==> src/rtl/ssd_wta_sel.sv <==
// Winner-take-all disparity selector: scans DISP_NUM SSD costs per pixel,
// keeps min and second-min, and emits the winning disparity with a uniqueness flag.
module ssd_wta_sel #(
  parameter int SSD_W       = 20,
  parameter int DISP_NUM    = 64,
  parameter int DISP_W      = 6,
  parameter int UNIQ_MARGIN = 16
) (
  input  logic              clk,
  input  logic              rst,
  input  logic              sync_clr,
  input  logic [SSD_W-1:0]  ssd_i,
  input  logic              ssd_ivalid,
  output logic [DISP_W-1:0] disp_o,
  output logic [SSD_W-1:0]  min_ssd_o,
  output logic              unique_o,
  output logic              disp_ovalid
);

  typedef enum logic {IDLE, ACC} state_e;

  localparam logic [DISP_W-1:0] LAST_IDX = DISP_W'(DISP_NUM - 1);
  localparam logic [SSD_W:0]    MARGIN   = (SSD_W + 1)'(UNIQ_MARGIN);

  state_e              state_q, state_d;
  logic [DISP_W-1:0]   cnt_q, cnt_d;
  logic [SSD_W-1:0]    min_q, min_d;
  logic [SSD_W-1:0]    sec_q, sec_d;
  logic [DISP_W-1:0]   idx_q, idx_d;
  logic [DISP_W-1:0]   disp_q, disp_d;
  logic [SSD_W-1:0]    minssd_q, minssd_d;
  logic                uniq_q, uniq_d;
  logic                ovalid_q, ovalid_d;

  logic [SSD_W-1:0]    upd_min, upd_sec;
  logic [DISP_W-1:0]   upd_idx;
  logic [SSD_W:0]      upd_diff;
  logic                is_first;

  // Running min/second-min including the current sample; strict compare keeps the lower index on ties.
  always_comb begin
    upd_min = min_q;
    upd_sec = sec_q;
    upd_idx = idx_q;
    if (ssd_i < min_q) begin
      upd_sec = min_q;
      upd_min = ssd_i;
      upd_idx = cnt_q;
    end else if (ssd_i < sec_q) begin
      upd_sec = ssd_i;
    end
    upd_diff = {1'b0, upd_sec} - {1'b0, upd_min};
  end

  // A sample arriving with sync_clr starts a fresh pixel, even if it would have been the last one.
  always_comb begin
    state_d  = state_q;
    cnt_d    = cnt_q;
    min_d    = min_q;
    sec_d    = sec_q;
    idx_d    = idx_q;
    disp_d   = disp_q;
    minssd_d = minssd_q;
    uniq_d   = uniq_q;
    ovalid_d = 1'b0;
    is_first = sync_clr || (state_q == IDLE);

    if (ssd_ivalid) begin
      if (is_first) begin
        state_d = ACC;
        cnt_d   = DISP_W'(1);
        min_d   = ssd_i;
        sec_d   = '1;
        idx_d   = '0;
      end else begin
        min_d = upd_min;
        sec_d = upd_sec;
        idx_d = upd_idx;
        if (cnt_q == LAST_IDX) begin
          state_d  = IDLE;
          cnt_d    = '0;
          disp_d   = upd_idx;
          minssd_d = upd_min;
          uniq_d   = (upd_diff >= MARGIN);
          ovalid_d = 1'b1;
        end else begin
          cnt_d = cnt_q + DISP_W'(1);
        end
      end
    end else if (sync_clr) begin
      state_d = IDLE;
      cnt_d   = '0;
    end
  end

  always_ff @(posedge clk) begin
    if (rst) begin
      state_q  <= IDLE;
      cnt_q    <= '0;
      min_q    <= '0;
      sec_q    <= '1;
      idx_q    <= '0;
      disp_q   <= '0;
      minssd_q <= '0;
      uniq_q   <= 1'b0;
      ovalid_q <= 1'b0;
    end else begin
      state_q  <= state_d;
      cnt_q    <= cnt_d;
      min_q    <= min_d;
      sec_q    <= sec_d;
      idx_q    <= idx_d;
      disp_q   <= disp_d;
      minssd_q <= minssd_d;
      uniq_q   <= uniq_d;
      ovalid_q <= ovalid_d;
    end
  end

  assign disp_o      = disp_q;
  assign min_ssd_o   = minssd_q;
  assign unique_o    = uniq_q;
  assign disp_ovalid = ovalid_q;

endmodule
==> config.mk <==
export PLATFORM = ihp-sg13g2
export DESIGN_NAME = ssd_wta_sel
export DESIGN_NICKNAME = d
export VERILOG_FILES = /design/src/rtl/ssd_wta_sel.sv
export SDC_FILE = /design/constraint.sdc
export NUM_CORES = 1
export LEC_CHECK = 0
export BUFFER_PORTS_ARGS = -buffer_cell sg13g2_buf_2
export CORE_MARGIN = 25
export CORE_UTILIZATION = 56
export CTS_CLUSTER_DIAMETER = 150
export DETAILED_ROUTE_END_ITERATION = 16
export HOLD_SLACK_MARGIN = 0.06
export PLACE_DENSITY_LB_ADDON = 0.05
export SLEW_MARGIN = 30
export SYNTH_ARGS = -nofsm -noshare
export SYNTH_HDL_FRONTEND = slang
export SYNTH_SLANG_ARGS = --single-unit
==> constraint.sdc <==
create_clock -name clk -period 4.5 [get_ports clk]
set_input_delay 0.9 -clock clk [delete_from_list [all_inputs] [get_ports clk]]
set_output_delay 0.9 -clock clk [all_outputs]
set_load 0.05 [all_outputs]
==> results.cfg, run 1 <==
[status]
outcome = complete, but fails checks
violations = max-fanout violations

[route]
drt_iter0_drc = 644
vias_per_cell = 6.05
routed_wl_um = 29200
drc = 0
wl_per_cell_um = 24.0
first_pass_iters = 4
ant_nets = 0
wl_metal3_um = 12600
metal4RoutedLength_um = 1480
metal2Wirelength_um = 15000
num_vias = 7337

[hold_path]
hold_depth = 2
whs_endpoint = min_q[1]
min_path_type = flop to flop
min_from = min_q[1]

[place]
hpwl_um = 23600
pre_cts_ws_ns = -0.103
place_congestion = 0.507
io_buffers = 51

[floorplanning]
pin_count = 52
die-area_um2 = 39700
die_w_um = 199
initial_utilization = 0.569
placementRows = 39
core_area_um2 = 21900
die_h_um = 199
taps = 0

[clock_tree]
cts-htree-levels = 4
cts_buffer_depth = 2
clock_tree.root_cell = buf_8
clkSinkCount = 81
cts_tree = built
clock_latency_ns = 0.31
cts_buffers = 17
clk_pin_slew_worst_paths_ns = 0.03

[sta]
period_share = 0.948
clock.fmax_ghz = 0.234
slew_headroom = 0.760
drv_fanout = 1
maxSlewViolCount = 0
setup_ws_ns = 0.234
holdWs_ns = 0.300
hold_viol = 0
period_minus_slack_ns = 4.27
fin_skew_ns = 0.0166
rsz0062_at_grt = false
setup_viol = 0
tightest_slew_ns = 0.603

[yosys]
synthFlopType = dfrbpq_1
synth_warnings = 1
synth-seq-cells = 81
syn_area_per_cell_um2 = 12.9
seq_area_frac_synth = 0.318
synth_cell_types = 39
syn_inst = 964
synth_area_um2 = 12500

[grt]
grt_antenna_before_repair = 0
grt_pass1_vias = 7082
grt_pass1_wl_um = 45100
grt_overflow = 0
grt_usage = 0.0985
grt_max_degree = 17

[power]
pwr_density_cell_nw_per_um2 = 150
p_total_w = 0.00221
peakVddDrop_uv = 2040
leakage_nw = 513

[finish]
fillCellCount = 1218
diodes = 0
final_cell_mix = buf_1, nor2_1, a21oi_1
area_delta_synth_final_pct = 18.2
nets = 1224
drive_gt1_frac = 0.0948
layout_commonest_cell = buf_1

[setup_path]
critPathArrivalTime_ns = 4.44
crit_type = input port to flop
end_kind = flop
r2r_end = unique_o
r2r_setup_slack_ns = 0.59
start_kind = input port
reg2reg_depth = 24
r2r-start = sec_q[3]
critPathMaxFanout = 4
worst_ep_required_time_ns = 4.67

[flow_run]
cap_violations = 0
cell type report:
type	count	area, um2	area share
multi-input combinational	732	7200	0.488
sequential	81	3970	0.269
timing repair buffer	224	1800	0.122
clock buffer	17	749	0.0508
tie	81	588	0.0399
inverter	63	365	0.0247
clock inverter	15	81.6	0.00554
logic make-up (layout without fill, tap and decap cells):
| group | after synthesis | after routing | share of synthesized area |
|---|---|---|---|
| other | 1 | 81 | 0.000582 |
| AND/OR/NAND/NOR | 420 | 420 | 0.290 |
| multiplexers | 23 | 23 | 0.0343 |
| buffers and inverters | 150 | 319 | 0.110 |
| XOR/XNOR | 34 | 34 | 0.0396 |
| AO/OA/AOI/OAI | 255 | 255 | 0.208 |
| flip-flops | 81 | 81 | 0.318 |
routing by layer:
metal / vias to the layer above / share of wire / global-route usage
Metal1: 3759 / - / -
Metal5: - / 0 / 0
Metal2: 3333 / 0.52 / 0.248
Metal3: 245 / 0.43 / 0.154
Metal4: 0 / 0.051 / 0.00338
what timing repair did:
item / in CTS / in global routing
resized for setup: 0 / 8
hold buffers: 0 / 0
setup buffers: 0 / 6
setup endpoints to repair: 0 / 1
endpoints found under the hold margin: 0 / 0
cell usage after synthesis, types with 6 or more instances:
master,instances,share of area
buf_8,15,0.028
nor4_1,14,0.012
nand4_1,9,0.0079
xor2_1,11,0.013
buf_1,51,0.030
nor3_1,42,0.031
nor2_1,106,0.062
nand2_1,85,0.049
and3_1,10,0.010
xnor2_1,23,0.027
buf_4,16,0.019
a21o_1,20,0.020
a22oi_1,39,0.034
a221oi_1,24,0.028
and2_1,27,0.020
inv_1,59,0.026
a21oi_1,94,0.068
dfrbpq_1,81,0.32
or2_1,14,0.010
mux2_1,17,0.025
mux2_2,6,0.0096
nand2b_1,40,0.029
nand3_1,19,0.014
o21ai_1,76,0.055
nor2b_1,35,0.025
worst max path at each step:
stage                         from       end  slack (ns)  cells past startpoint
after floorplan           ssd_i[4]  unique_o        0.24                     24
after global placement    ssd_i[7]  unique_o       -0.07                     29
after detailed placement  ssd_i[7]  unique_o       -0.10                     29
after CTS                 ssd_i[7]  unique_o        0.17                     29
after global routing      ssd_i[5]  unique_o     0.00009                     25
final                     ssd_i[3]  unique_o        0.23                     24
report_power, final:
| group | switching [W] | internal, W |
|---|---|---|
| combinational | 0.000249 | 0.000176 |
| clock | 0.000260 | 0.000542 |
| sequential | 0.0000114 | 0.000968 |
worst max-delay path: stages:
cell and delay, ns:
buf_2 0.07, nor2_1 0.19, nor4_2 0.10, buf_2 0.09
a221oi_1 0.23, buf_2 0.16, mux2_2 0.18, a221oi_1 0.13
o21ai_1 0.14, or3_1 0.19, or4_1 0.17, o21ai_1 0.12
o21ai_1 0.12, a221oi_1 0.24, buf_1 0.12, a221oi_1 0.10
a221oi_1 0.24, buf_1 0.13, a221oi_1 0.12, a221oi_1 0.20
nand4_1 0.14, a221oi_1 0.19, xnor2_1 0.13, a21oi_1 0.08
state kept, by name, indices dropped and copies added (netlist names):
| register | count |
|---|---|
| state_q | 1 |
| min_ssd_o | 20 |
| disp_ovalid | 1 |
| idx_q | 6 |
| unique_o | 1 |
| min_q | 20 |
| disp_o | 6 |
| cnt_q | 6 |
| sec_q | 20 |
per-stage QoR:
stage / utilization / setup TNS, ns / instances / instance area [um2]
2_1_floorplan: - / 0 / 1044 / 13100
4_1_cts: 0.667 / 0 / 1207 / 14600
3_3_place_gp: 0.629 / -0.0736 / 1175 / 13800
5_1_grt: 0.672 / 0 / 1213 / 14700
3_5_place_dp: 0.629 / -0.103 / 1175 / 13800
6_report: 0.672 / 0 / 1213 / 14700
Note: power is estimated with default switching activity, not from simulation.
==> inputs of run 2 (changes only) <==
- CORE_UTILIZATION: 56 -> 57
- CTS_BUF_LIST: unset -> sg13g2_buf_4 sg13g2_buf_8
==> results.cfg, run 2 (synthesis gave the netlist of run 1 again) <==
[status]
outcome = complete, but fails checks
violations = max-fanout violations

[floorplanning]
die-area_um2 = 39200
placementRows = 38
taps = 0
die_w_um = 198
die_h_um = 198
pin_count = 52
core_area_um2 = 21200
initial_utilization = 0.589

[route]
first_pass_iters = 5
ant_nets = 0
num_vias = 7269
vias_per_cell = 6.06
drc = 0
wl_per_cell_um = 23.9
drt_iter0_drc = 528
routed_wl_um = 28600

[sta]
period_share = 0.946
rsz0062_at_grt = false
holdWs_ns = 0.296
clock.fmax_ghz = 0.235
tightest_slew_ns = 0.699
drv_fanout = 1
slew_headroom = 0.721
fin_skew_ns = 0.0146
setup_viol = 0
maxSlewViolCount = 0
period_minus_slack_ns = 4.26
fin_setup_tns_ns = 0
hold_viol = 0

[clock_tree]
postCtsHoldBufs = 0
clock_latency_ns = 0.24
clk_pin_slew_worst_paths_ns = 0.04
cts_buffer_depth = 2
cts-htree-levels = 4
clock_tree.root_cell = buf_8
cts_tree = built
cts_buffers = 17
clkSinkCount = 81

[setup_path]
critPathMaxFanout = 6
path_delay_family = compound AO/OA/AOI/OAI gates
critPathArrivalTime_ns = 4.37
slowest_delay_ns = 0.24
worst_ep_required_time_ns = 4.62
end_kind = flop
worstPathCellList = buf_2, inv_8, a221oi_1, and4_2, nand3b_1, o21ai_1, buf_4, mux2_1, and2_1, a21o_1, or4_1, o21ai_1, o21ai_1, a221oi_1, buf_1, a221oi_1, a221oi_1, a221oi_1, a21o_1, a221oi_1, nand4_1, a221oi_1, xnor2_1, a21oi_1
cp_common_cell = a221oi_1
start_kind = input port
crit_slowest_cell = and4_2
crit_type = input port to flop
cp_num_buf_inv = 4

[place]
place_congestion = 0.534
hpwl_um = 23000
io_buffers = 51

[power]
pwr_density_cell_nw_per_um2 = 133
leakage_nw = 493
peakVddDrop_uv = 3590

[finish]
drive_gt1_frac = 0.0901
fillCellCount = 1143
layout_commonest_cell = buf_1
final_cell_mix = buf_1, nor2_1, a21oi_1
diodes = 0
area_delta_synth_final_pct = 14.2
nets = 1210

[grt]
grt_max_degree = 17
grt_pass1_vias = 6975
grt_usage = 0.0976
grt_overflow = 0
grt_pass1_wl_um = 44200
grt_antenna_before_repair = 0

[flow_run]
cap_violations = 0

[hold_path]
min_path_type = flop to flop
## run 2: layer usage
| layer | part of all wire | wire length [um] | GRT usage | up-vias |
|---|---|---|---|---|
| Metal1 | - | - | - | 3724 |
| Metal2 | 0.51 | 14500 | 0.244 | 3292 |
| Metal3 | 0.43 | 12300 | 0.150 | 253 |
| Metal4 | 0.062 | 1780 | 0.00655 | 0 |
| Metal5 | 0 | 0 | 0 | - |
## run 2: tightest hold or removal path, stage by stage, from the launching register on
cell      delay, ns
dfrbpq_1       0.18
nand2_1        0.03
a21oi_1        0.05
## run 2: area by class of cell
cell class | count | area [um2] | share of cell area
Clock buffer | 17 | 401 | 0.0281
Clock inverter | 15 | 81.6 | 0.00573
Multi-Input combinational cell | 732 | 7170 | 0.503
Timing Repair Buffer | 210 | 1670 | 0.117
Tie cell | 81 | 588 | 0.0413
Inverter | 63 | 365 | 0.0256
Sequential cell | 81 | 3970 | 0.278
## run 2: path summary, 6_finish.rpt
check,startpoint,end,slack (ns),depth (start not counted)
setup reg to reg,min_q[15],unique_o,0.66,28
hold reg to reg,min_q[5],min_q[5],0.30,2
setup / recovery,ssd_i[15],unique_o,0.24,24
hold / removal,min_q[5],min_q[5],0.30,2
## run 2: stage by stage
| step | util | total power, W | setup WS (ns) | area (um2) | std cells |
|---|---|---|---|---|---|
| 2_1_floorplan | - | 0.00130 | 0.236 | 13100 | 1044 |
| 3_3_place_gp | 0.648 | 0.00139 | -0.121 | 13700 | 1164 |
| 3_5_place_dp | 0.648 | 0.00139 | -0.167 | 13700 | 1164 |
| 4_1_cts | 0.670 | 0.00190 | 0.0688 | 14200 | 1196 |
| 5_1_grt | 0.673 | 0.00199 | 0.00195 | 14200 | 1199 |
| 6_report | 0.673 | 0.00190 | 0.242 | 14200 | 1199 |
## run 2: timing repair
action / in CTS / in global routing
setup buffers: 0 / 3
endpoints found under the setup margin: 0 / 1
resized for setup: 0 / 4
## run 2: where the power goes
part | internal, W | switching, W
Clock | 0.000285 | 0.000216
Combinational | 0.000173 | 0.000248
Sequential | 0.000968 | 0.0000110
